===== src/rtl/ifetch.sv =====
// Instruction fetch front end. Drives the instruction memory address, pairs
// each returned word with its PC and hands (pc, instr) to decode over a
// valid/ready handshake. A single skid entry holds the word in flight when
// decode stalls. A redirect flushes everything in flight and restarts fetch.
`timescale 1ns / 1ps

module ifetch #(
  parameter logic [31:0] RESET_PC = 32'h0000_0000
) (
  input  logic        clk,
  input  logic        rst,
  output logic [31:0] imem_addr,
  input  logic [31:0] imem_rdata,
  input  logic        redirect_valid,
  input  logic [31:0] redirect_pc,
  output logic        out_valid,
  input  logic        out_ready,
  output logic [31:0] out_pc,
  output logic [31:0] out_instr
);

  logic [31:0] req_pc_q, req_pc_d;
  logic        resp_valid_q, resp_valid_d;
  logic [31:0] resp_pc_q, resp_pc_d;
  logic        skid_valid_q, skid_valid_d;
  logic [31:0] skid_pc_q, skid_pc_d;
  logic [31:0] skid_instr_q, skid_instr_d;

  logic stall;
  logic issue;

  // Low address bits of a redirect target are ignored.
  logic unused_redirect_bits;
  assign unused_redirect_bits = ^redirect_pc[1:0];

  assign imem_addr = req_pc_q;

  // Output mux: the skid entry is always older than the live response.
  always_comb begin
    if (skid_valid_q) begin
      out_pc    = skid_pc_q;
      out_instr = skid_instr_q;
    end else begin
      out_pc    = resp_pc_q;
      out_instr = imem_rdata;
    end
    out_valid = (skid_valid_q | resp_valid_q) & ~redirect_valid;
    stall     = out_valid & ~out_ready;
    issue     = ~stall & ~redirect_valid;
  end

  // Next-state: redirect beats stall beats issue.
  always_comb begin
    req_pc_d     = req_pc_q;
    resp_valid_d = resp_valid_q;
    resp_pc_d    = resp_pc_q;
    skid_valid_d = skid_valid_q;
    skid_pc_d    = skid_pc_q;
    skid_instr_d = skid_instr_q;
    if (redirect_valid) begin
      req_pc_d     = {redirect_pc[31:2], 2'b00};
      resp_valid_d = 1'b0;
      skid_valid_d = 1'b0;
    end else begin
      if (issue) begin
        resp_pc_d    = req_pc_q;
        resp_valid_d = 1'b1;
        req_pc_d     = req_pc_q + 32'd4;
      end else begin
        // The word arriving next cycle is dropped; req_pc re-fetches it.
        resp_valid_d = 1'b0;
      end
      if (stall && !skid_valid_q && resp_valid_q) begin
        skid_valid_d = 1'b1;
        skid_pc_d    = resp_pc_q;
        skid_instr_d = imem_rdata;
      end else if (skid_valid_q && out_ready) begin
        skid_valid_d = 1'b0;
      end
    end
  end

  // State registers with asynchronous active-high reset.
  always_ff @(posedge clk or posedge rst) begin
    if (rst) begin
      req_pc_q     <= RESET_PC;
      resp_valid_q <= 1'b0;
      resp_pc_q    <= 32'h0;
      skid_valid_q <= 1'b0;
      skid_pc_q    <= 32'h0;
      skid_instr_q <= 32'h0;
    end else begin
      req_pc_q     <= req_pc_d;
      resp_valid_q <= resp_valid_d;
      resp_pc_q    <= resp_pc_d;
      skid_valid_q <= skid_valid_d;
      skid_pc_q    <= skid_pc_d;
      skid_instr_q <= skid_instr_d;
    end
  end

endmodule


===== config.mk =====
export PLATFORM = ihp-sg13g2
export DESIGN_NAME = ifetch
export DESIGN_NICKNAME = d
export VERILOG_FILES = /design/src/rtl/ifetch.sv
export SDC_FILE = /design/constraint.sdc
export NUM_CORES = 1
export LEC_CHECK = 0
export BUFFER_PORTS_ARGS = -buffer_cell sg13g2_buf_2
export CAP_MARGIN = 40
export CORE_ASPECT_RATIO = 0.8
export CORE_MARGIN = 25
export CORE_UTILIZATION = 59
export CTS_BUF_LIST = sg13g2_buf_4 sg13g2_buf_8
export DETAILED_ROUTE_END_ITERATION = 10
export PLACE_DENSITY_LB_ADDON = 0.05
export SKIP_CTS_REPAIR_TIMING = 1
export SYNTH_ARGS = -nofsm -noshare
export SYNTH_HDL_FRONTEND = slang
export SYNTH_SLANG_ARGS = --single-unit

===== constraint.sdc =====
create_clock -name clk -period 4.2 [get_ports clk]
set_input_delay 0.42 -clock clk [delete_from_list [all_inputs] [get_ports clk]]
set_output_delay 0.42 -clock clk [all_outputs]
set_load 0.01 [all_outputs]

Yosys cells after proc, flatten, opt, wreduce, memory -nomap -nowiden
Index checks and enable logic that the tools add are counted.

Flip-flop bits (word level): 130. Input port bits: 68. Output and inout bits: 97. Word-level logic and storage cells: 31.

$add $sub $neg: 1. Muxes and demuxes: 9. Bitwise logic cells: 7. Reduce and logical (&&, ||, !) cells: 8.

Operator list (count): 32-bit two-way mux (4); 32-bit by 3-bit adder with 32-bit output (second input constant) (1); 1-bit two-way mux (5); 2-bit AND reduction (2); 1-bit AND (3); 1-bit logical AND (3); 1-bit NOT (3); 3-bit nonzero test (1); 2-bit nonzero test (1); 1-bit zero test (1); 1-bit OR (1).

Logic depth before layout (Yosys ltp)
Gate-level depths: netlist of run 1.

Word-level depth: 7. Depth in mapped cells: 7. Gate-level depth less buffers: 5.

Worst setup path before layout of run 1
No wires, ideal clock.

Path type: input to register. From: input redirect_valid. To: register skid_instr_q[20]. Data arrival time: 1.249 ns. Data required time: 4.078 ns. Slack: 2.829 ns. Stages: 6. Buffers on the path: 3. Path through: buf_2 -> nor3_1 -> nor2b_1 -> buf_2 -> buf_1 -> mux2_1.

Word-level cells in the longest chain between the ends: 6.

RTL lines: from (decl) (RTL line 14) `input logic redirect_valid,`; 1-bit NOT (no line) (*); 1-bit AND (RTL line 47) `out_valid = (skid_valid_q | resp_valid_q) & ~redirect_valid;`; 1-bit AND (RTL line 48) `stall = out_valid & ~out_ready;`; 1-bit logical AND (2 in a row) (RTL line 73) `if (stall && !skid_valid_q && resp_valid_q) begin`; 2-bit AND reduction (no line) (*); to (signal assigned) (RTL line 98) `skid_instr_q <= skid_instr_d;`; to (decl) (RTL line 27) `logic [31:0] skid_instr_q, skid_instr_d;`.

Every way passes the cells marked *; elsewhere a longest branch is shown, timed or not. A chain may end at the register's enable or synchronous reset.

Worst setup path after layout of run 1
From: register skid_valid_q. To: output out_instr[16].

Word-level cells in the longest chain between the ends: 1.

RTL lines: from (decl) (RTL line 25) `logic skid_valid_q, skid_valid_d;`; from (signal assigned) (RTL line 96) `skid_valid_q <= skid_valid_d;`; 32-bit two-way mux (RTL line 40) `if (skid_valid_q) begin`; to (decl) (RTL line 19) `output logic [31:0] out_instr`.

Every way passes these cells.

==> metrics.txt, run 1 <==
result of the run=finished with violations; violations in the final reports=max-fanout violations; worst rel slew slack=between 80% and 90%; cell seen most often among critical-path stages=sg13g2_buf_1; Starting Density=about three fifths; power density cells=between 200 and 300 nW/um^2; vias in the first global route=4683; RD Place Congestion=about 0.54; pin count of the biggest net entering global routing=17; Final nets=773; Worst path slowest cell=sg13g2_buf_1; initial detailed-routing violation count=~180; slowest cell delay on critical path=0.28 ns; sink count of the clock tree=roughly 120; antenna fix cells=0; Global Route Metal2 Usage=21.64%; final number of max-transition violations=0; DRC violations left=0; total global routing track utilization=approximately 8.9%; final antenna-violating net count=0; CP required=3.78 ns; most common cell after layout, fill and taps aside=sg13g2_buf_2; Mapped Area=~11000 sq um; Tap Count=0; highest clock rate=444.2 MHz; total buffers and inverters traversed by the critical path=5; synthesized flop and latch total=124; WL/cell=32.77 um; post-layout minimum cycle time=approximately 2.3 ns; global route overflow=0; synthesized area per cell=~22 sq um; Final Non-Filler Cells=707; cell family contributing the most delay on the critical path=buffers and inverters; number of vias in the routed layout=4296; Final setup viols=0; number of buffers on the longest clock path=3; number of inserted filler cells in the final layout=between 600 and 700; leading cell types in the layout, fill and taps excluded=sg13g2_buf_2, sg13g2_mux2_1, sg13g2_dfrbpq_1; total placed cells including tap cells=between 600 and 700; least setup slack across all paths after layout=between 1.5 and 2 ns; arrival time at the worst endpoint=1.83 ns; crit path max fanout=8; post-synthesis cell type count=26; Worst Path Class, Setup=flop to primary output; H-tree levels=5; fraction of final layout cells with drive strength greater than 1=a little under 30%; proportion of synthesized chip area in sequential cells=between 50% and 60%; Metal4 Use GR=0%; floorplan row count=31; clock skew after layout=about 0.006 ns; ordered list of cells on the worst path=buf_1 > buf_1 > buf_1 > buf_1 > mux2_1 > buf_2; synthesis-to-finish area growth=25.09%; number of maximum-capacitance constraint violations=0; Core Footprint=around 18000 sq um; io pins=approximately 170; aggregate routed wire length=roughly 23000 um; area of the die=34380 sq um; wire length of the first global-routing pass=34130 um; minimum setup slack after placement=2.028 ns; layer carrying the most global-route usage=Metal2; kind of path behind the tightest hold check=input port to flop; number of max-fanout violations in the final report=1; clock insertion delay at the later pin of the skew report=about 0.3 ns; total clock buffers created by CTS=49; setup TNS after final layout=0 ns; HPWL after DPL=17820 um; Peak VDD IR=between 3 and 4 mV; initial antenna violation count=0; Die Y-Extent=between 150 and 200 um; endpoints failing hold=0; CTS root buf=sg13g2_buf_8; Metal3 usage=around 15%; x dimension of the die=201.1 um; # port buffers=between 150 and 200; Post-Syn Instances=480; detailed-router iteration count before antenna repair=4; setup repair after global routing missed its margin=no; ratio of routed vias to standard cells=just over 6; leakage component of the power=between 300 and 400 nW; portion of the clock cycle consumed by the worst path in the final layout=53.60%; slew at the pin with the worst max-slew slack=0.3959 ns; CTS tree=done; clock transition at the registers of the reported paths=0.02 ns; sort of element at the end of the critical path=primary output; Synth Warn #=1; Worst setup SP type=flop
-- power by group --
part,total [mW],switching [mW],internal [mW]
Sequential,2.04,0.113,1.93
Clock,1.25,0.396,0.854
Combinational,0.442,0.181,0.261
-- final cells by class --
cell class,instances,area (sq um),area share (%)
flip-flops and latches,124,6075,45.04
clock buffers,49,1156,8.569
tie cells,4,29.03,0.2152
repair buffers,210,1811,13.42
multi-input cells,310,4364,32.35
inverters,6,32.66,0.2421
clock inverters,4,21.77,0.1614
-- registers in the layout (all words and copies together), names as in the netlist --
name,flops
skid_pc_q,30
resp_valid_q,1
resp_pc_q,30
skid_valid_q,1
skid_instr_q,32
imem_addr,30
-- final timing paths --
kind,start,endpoint,slack (ns),cells past startpoint
setup reg to reg,skid_valid_q,skid_instr_q[16],2.29,7
setup / recovery,skid_valid_q,out_instr[16],1.95,6
max in group asynchronous,rst,skid_instr_q[22],2.79,6
min in group asynchronous,rst,skid_pc_q[17],0.42,2
hold reg to reg,resp_pc_q[13],resp_pc_q[13],0.30,2
hold / removal,redirect_pc[3],imem_addr[3],0.29,3
-- worst min-delay path: cells and delay by family --
kind / cells / cell delay, ns
and+or+nand+nor: 1 / 0.04
AOI/OAI and AO/OA: 1 / 0.04
buffers and inverters: 1 / 0.06
-- cell families after synthesis --
| logic type | after synthesis | synth area share [%] |
|---|---|---|
| other | 1 | 0.06731 |
| muxes | 152 | 25.58 |
| AOI/OAI and AO/OA | 35 | 3.012 |
| and+or+nand+nor | 95 | 8.110 |
| DFF | 124 | 56.34 |
| xor gates and xnor gates | 28 | 3.769 |
| buffers and inverters | 45 | 3.130 |
-- routing by layer --
metal | part of all wire (%) | wire length, um
Metal2 | 53 | 12260
Metal3 | 46 | 10680
Metal4 | 1.0 | 236
Metal5 | 0 | 0
-- synth_stat cells (all sizes together) --
library cell / count / area [sq um]
a21o: 2 / 25.40
o21ai: 31 / 281.2
xor2: 19 / 275.8
and2: 6 / 54.43
or3: 1 / 12.70
inv: 6 / 32.66
dfrbpq: 124 / 6075
nand3: 11 / 99.79
nor2b: 1 / 9.072
nor4: 6 / 76.20
mux2: 152 / 2758
buf: 39 / 304.8
tielo: 1 / 7.258
nor2: 4 / 29.03
nand3b: 2 / 25.40
a21oi: 2 / 18.14
nand2: 36 / 261.3
nand4: 17 / 185.1
nor3: 5 / 45.36
or4: 1 / 14.52
xnor2: 9 / 130.6
and3: 3 / 38.10
or2: 1 / 9.072
and4: 1 / 14.52
-- metrics by stage --
stage                     power [mW]  util, %  hold slack, ns  area (sq um)
after global placement         2.467    69.93          0.2822         12310
after CTS                      3.744    76.62          0.2733         13490
after global routing           3.860    76.62          0.2631         13490
after floorplan                2.307        -          0.2722         10800
after detailed placement       2.490    69.93          0.2941         12310
final                          3.731    76.62          0.2877         13490
Note: power is estimated with default switching activity, not from simulation.
==> run 2, diff against run 1 <==
- ABC_AREA: not set -> 1
- CORE_UTILIZATION: 59 -> 55
- clock period: 4.2 -> 2.25 ns (I/O delays scaled with it)
==> metrics.txt, run 2 <==
CTS root buf=sg13g2_buf_8; post-layout minimum cycle time=2.213 ns; fraction of final layout cells with drive strength greater than 1=approximately 22%; sort of element at the end of the critical path=flop; start of the worst register-to-register path=imem_addr[3]; initial detailed-routing violation count=between 300 and 400; worst hold path cell count=3; setup repair after global routing missed its margin=yes; Worst setup SP type=flop; Worst Path Class, Setup=flop to flop; Peak VDD IR=roughly 15 mV; portion of the clock cycle consumed by the worst path in the final layout=98.33%; Core Footprint=slightly below 20000 sq um; Synth Warn #=1; final antenna-violating net count=0; RD Place Congestion=~0.54; sink count of the clock tree=~120; power density cells=between 400 and 500 nW/um^2; Final nets=roughly 1100; area of the die=between 30000 and 40000 sq um; overall power consumption=between 6 and 7 mW; aggregate routed wire length=25030 um; Post-Syn Instances=742; x dimension of the die=about 210 um; ratio of routed vias to standard cells=5.649; CP required=between 2 and 2.5 ns; flip-flop count of the largest register, all copies and words added=32; total global routing track utilization=just under 9%; global route overflow=0; list of most frequent post-synthesis cells=sg13g2_o21ai_1, sg13g2_dfrbpq_1, sg13g2_nand2_1; most common cell after layout, fill and taps aside=sg13g2_buf_2; vias in the first global route=between 5000 and 6000; share of the synthesized area in the top cell type=approximately 55%; synthesized flop and latch total=~120; wire length of the first global-routing pass=38130 um; leakage component of the power=~450 nW; biggest area contributors in the synthesized netlist=sg13g2_dfrbpq_1, sg13g2_o21ai_1, sg13g2_nand2_1; DRC violations left=0; leading cell types in the layout, fill and taps excluded=sg13g2_buf_2, sg13g2_o21ai_1, sg13g2_dfrbpq_1; pin count of the biggest net entering global routing=17; CTS tree=done; WL/cell=around 25 um; detailed-router iteration count before antenna repair=7; library cell with the highest instance count after synthesis=sg13g2_o21ai_1; post-synthesis cell type count=22; Tap Count=0; Starting Density=a little under three fifths; clock skew after layout=between 0.01 and 0.015 ns; worst rel slew slack=approximately nine tenths; crit path max fanout=5; slew at the pin with the worst max-slew slack=approximately 0.30 ns; Worst R2R Path Depth=17; # port buffers=about 160; number of max-fanout violations in the final report=1; kind of path behind the tightest hold check=input port to flop; proportion of synthesized chip area in sequential cells=roughly 55%; Worst R2R Setup Slack=roughly 0.037 ns; register with the most flip-flops=skid_instr_q; H-tree levels=5; number of inserted filler cells in the final layout=between 900 and 1000; number of maximum-capacitance constraint violations=0; Die Y-Extent=approximately 180 um; library cell with the largest summed area after synthesis=sg13g2_dfrbpq_1; synthesis-to-finish area growth=26.85%; number of vias in the routed layout=5717; total placed cells including tap cells=947; result of the run=finished with violations; Worst Hold Path EP=imem_addr[4]; Final setup viols=0; clock transition at the registers of the reported paths=roughly 0.02 ns; Worst Min Path Start=redirect_pc[4]; number of buffers on the longest clock path=3; antenna fix cells=0; io pins=165; endpoints failing hold=0; total clock buffers created by CTS=49; main flop type after synthesis=sg13g2_dfrbpq_1; capturing point of the worst reg2reg path=imem_addr[28]; HPWL after DPL=19550 um; synthesized area per cell=between 10 and 15 sq um; clock insertion delay at the later pin of the skew report=0.30 ns; highest clock rate=~450 MHz; floorplan row count=33; start point of the critical path=imem_addr[3]; initial antenna violation count=0; violations in the final reports=max-fanout violations; Final Non-Filler Cells=between 1000 and 1500; Mapped Area=11120 sq um; final number of max-transition violations=0; arrival time at the worst endpoint=2.38 ns
-- run 2: cells by family after synthesis --
group	after synthesis	synth area share [%]
other	1	0.06530
and+or+nand+nor	220	15.17
AOI/OAI and AO/OA	237	19.91
DFF	124	54.65
buffers and inverters	150	8.897
xor gates and xnor gates	10	1.306
-- run 2: worst max path at each step --
| stage | to | slack (ns) | depth (start not counted) |
|---|---|---|---|
| 3_5_place_dp | imem_addr[28] | -0.07 | 14 |
| 6_report | imem_addr[28] | 0.04 | 17 |
| 2_1_floorplan | imem_addr[28] | -0.18 | 14 |
| 5_1_grt | imem_addr[28] | -0.17 | 17 |
| 4_1_cts | imem_addr[28] | -0.08 | 14 |
| 3_3_place_gp | imem_addr[30] | 0.06 | 15 |
-- run 2: cell type report --
cell class / count / area (sq um) / area share [%]
tie cells: 4 / 29.03 / 0.2059
multi-input cells: 467 / 4044 / 28.68
clock inverters: 4 / 21.77 / 0.1544
inverters: 99 / 547.9 / 3.886
repair buffers: 265 / 2223 / 15.76
flip-flops and latches: 124 / 6078 / 43.11
clock buffers: 49 / 1156 / 8.197
-- run 2: stage by stage --
stage                     util [%]  instance area, sq um  setup TNS [ns]  hold slack [ns]  setup WS [ns]
after floorplan                  -                 11140         -0.7889           0.2792        -0.1754
after global placement       64.92                 12830               0           0.2900        0.06061
after detailed placement     64.92                 12830         -0.1603           0.2940       -0.06815
after CTS                    70.88                 14010         -0.2081          0.08429       -0.08156
after global routing         71.36                 14100         -0.6653          0.07223        -0.1663
final                        71.36                 14100               0           0.1026        0.03748
-- run 2: power breakdown --
group          switching, mW  internal [mW]
registers              0.140           3.45
logic                  0.484          0.339
clock network          0.746           1.59
total                   1.37           5.39
-- run 2: worst max-delay path, stage by stage (launching register included) --
cell and delay (ns):
sg13g2_dfrbpq_2 0.18, sg13g2_nand3_1 0.12, sg13g2_nor3_2 0.12, sg13g2_nand4_1 0.10, sg13g2_buf_2 0.11, sg13g2_nor3_2 0.08
sg13g2_nand4_1 0.15, sg13g2_nor3_2 0.12, sg13g2_nand4_1 0.15, sg13g2_nor3_2 0.13, sg13g2_nand4_1 0.12, sg13g2_buf_2 0.12
sg13g2_nor3_2 0.15, sg13g2_buf_1 0.12, sg13g2_nand2_2 0.06, sg13g2_xnor2_1 0.10, sg13g2_nor2_1 0.08, sg13g2_o21ai_1 0.07
-- run 2: routing by layer --
layer / vias to the layer above / GRT usage, % / wire length (um)
Metal5: - / 0 / 0
Metal4: 0 / 0.2868 / 877
Metal3: 146 / 14.37 / 11330
Metal2: 2538 / 21.54 / 12810
Metal1: 3033 / - / -
==> run 3, diff against run 2 <==
- REMOVE_ABC_BUFFERS: not set -> 1
==> metrics.txt, run 3 (synthesized netlist as in run 2, its figures left out) <==
Worst setup SP type=flop; aggregate routed wire length=roughly 25000 um; setup repair after global routing missed its margin=yes; arrival time at the worst endpoint=2.50 ns; area of the die=roughly 37000 sq um; kind of path behind the tightest hold check=input port to flop; number of buffers on the longest clock path=3; Worst R2R Path Depth=16; clock skew after layout=~0.0068 ns; Final nets=1076; area occupied by registers=roughly 6100 sq um; minimum setup slack after placement=-0.06876 ns; register with the most flip-flops=skid_instr_q; HPWL after DPL=between 15000 and 20000 um; fin util=71.41%; ordered list of cells on the worst path=nand3_1 > nor3_2 > nand4_1 > nor3_2 > nand4_1 > nor3_2 > nand4_1 > nor3_2 > nand4_1 > buf_2 > nor3_2 > buf_8 > nand2_2 > buf_1 > a21oi_1 > o21ai_1; multi-input combinational cell area=between 4000 and 5000 sq um; Final setup viols=6; total clock buffers created by CTS=just under 50; ratio of routed vias to standard cells=approximately 5.6; sink count of the clock tree=124; setup TNS after final layout=-0.2727 ns; WL/cell=about 24 um; synthesis-to-finish area growth=26.95%; fraction of final layout cells with drive strength greater than 1=22.48%; result of the run=finished with violations; initial antenna violation count=0; highest clock rate=between 400 and 500 MHz; sort of element at the end of the critical path=flop; portion of the clock cycle consumed by the worst path in the final layout=103.5%; slew at the pin with the worst max-slew slack=just over 0.3 ns; leading cell types in the layout, fill and taps excluded=sg13g2_buf_2, sg13g2_o21ai_1, sg13g2_dfrbpq_1; Worst path slowest cell=sg13g2_dfrbpq_2; cell seen most often among critical-path stages=sg13g2_nor3_2; total global routing track utilization=8.790%; total placed cells including tap cells=946; Worst Path Class, Setup=flop to flop; violations in the final reports=max-fanout violations, negative setup slack; number of max-fanout violations in the final report=1; clock insertion delay at the later pin of the skew report=about 0.29 ns; pin count of the biggest net entering global routing=17; crit path max fanout=6; floorplan row count=33; antenna fix cells=0; final number of max-transition violations=0; vias in the first global route=between 5000 and 6000; Die Y-Extent=177.2 um; CTS root buf=sg13g2_buf_8; H-tree levels=5; post-layout minimum cycle time=2.329 ns; Final Non-Filler Cells=1010; RD Place Congestion=~0.52; power density cells=between 400 and 500 nW/um^2; number of maximum-capacitance constraint violations=0; DRC violations left=0; least setup slack across all paths after layout=-0.07899 ns; detailed-router iteration count before antenna repair=4; worst rel slew slack=between 80% and 90%; # port buffers=about 160; Core Footprint=19760 sq um; total buffers and inverters traversed by the critical path=3; leakage component of the power=around 440 nW; x dimension of the die=208.9 um; Worst Min Path Start=redirect_pc[2]; cell family contributing the most delay on the critical path=simple AND/OR/NAND/NOR gates; WP depth=16; initial detailed-routing violation count=approximately 240; wire length of the first global-routing pass=38180 um; worst hold path cell count=3; start of the worst register-to-register path=imem_addr[3]; final antenna-violating net count=0; clock transition at the registers of the reported paths=around 0.020 ns; CP required=2.42 ns; flip-flop count of the largest register, all copies and words added=32; number of inserted filler cells in the final layout=967; CTS tree=done; global route overflow=0; io pins=roughly 170; slowest cell delay on critical path=0.20 ns; Peak VDD IR=between 10 and 15 mV; endpoints failing hold=0; Starting Density=a little under three fifths; Tap Count=0; start point of the critical path=imem_addr[3]; number of vias in the routed layout=5670; most common cell after layout, fill and taps aside=sg13g2_buf_2
## run 3: area by class of cell
class                           instances  share of cell area, %
Sequential cell                       124                  43.09
Multi-Input combinational cell        467                  28.76
Timing Repair Buffer                  263                  15.73
Clock buffer                           49                  8.191
Inverter                               99                  3.870
Tie cell                                4                 0.2057
Clock inverter                          4                 0.1543
## run 3: final timing paths
check                                    to  slack (ns)
max                           imem_addr[27]       -0.08
min                            imem_addr[2]        0.11
max reg2reg                   imem_addr[27]       -0.08
min reg2reg                   skid_pc_q[26]        0.30
max in group asynchronous      imem_addr[6]        1.29
min in group asynchronous  skid_instr_q[13]        0.40
## run 3: through the flow
| step | instance area, sq um | hold WS (ns) | total power, mW |
|---|---|---|---|
| floorplan | 10690 | 0.2792 | 4.064 |
| global placement | 12820 | 0.2842 | 4.383 |
| detailed placement | 12820 | 0.2934 | 4.422 |
| CTS | 13990 | 0.09669 | 6.761 |
| global route | 14110 | 0.08876 | 7.015 |
| finish | 14110 | 0.1110 | 6.736 |
## run 3: report_power, final
| part | total, mW | internal, mW | switching [mW] |
|---|---|---|---|
| Sequential | 3.60 | 3.45 | 0.142 |
| Combinational | 0.810 | 0.338 | 0.471 |
| Clock | 2.33 | 1.59 | 0.738 |
| Total | 6.74 | 5.39 | 1.35 |
## run 3: per-layer routing
layer	global-route usage, %	share of wire (%)	wire length [um]
Metal4	0	2.0	500
Metal2	21.88	53	13210
Metal5	0	0	0
Metal3	14.19	45	10990
## run 3: worst register-to-register path: cells and delay by family (launching register included)
family                 cells  stage delay, ns
and+or+nand+nor           11            1.54
DFF                        1            0.20
buffers and inverters      3            0.31
AOI/OAI and AO/OA          2            0.15
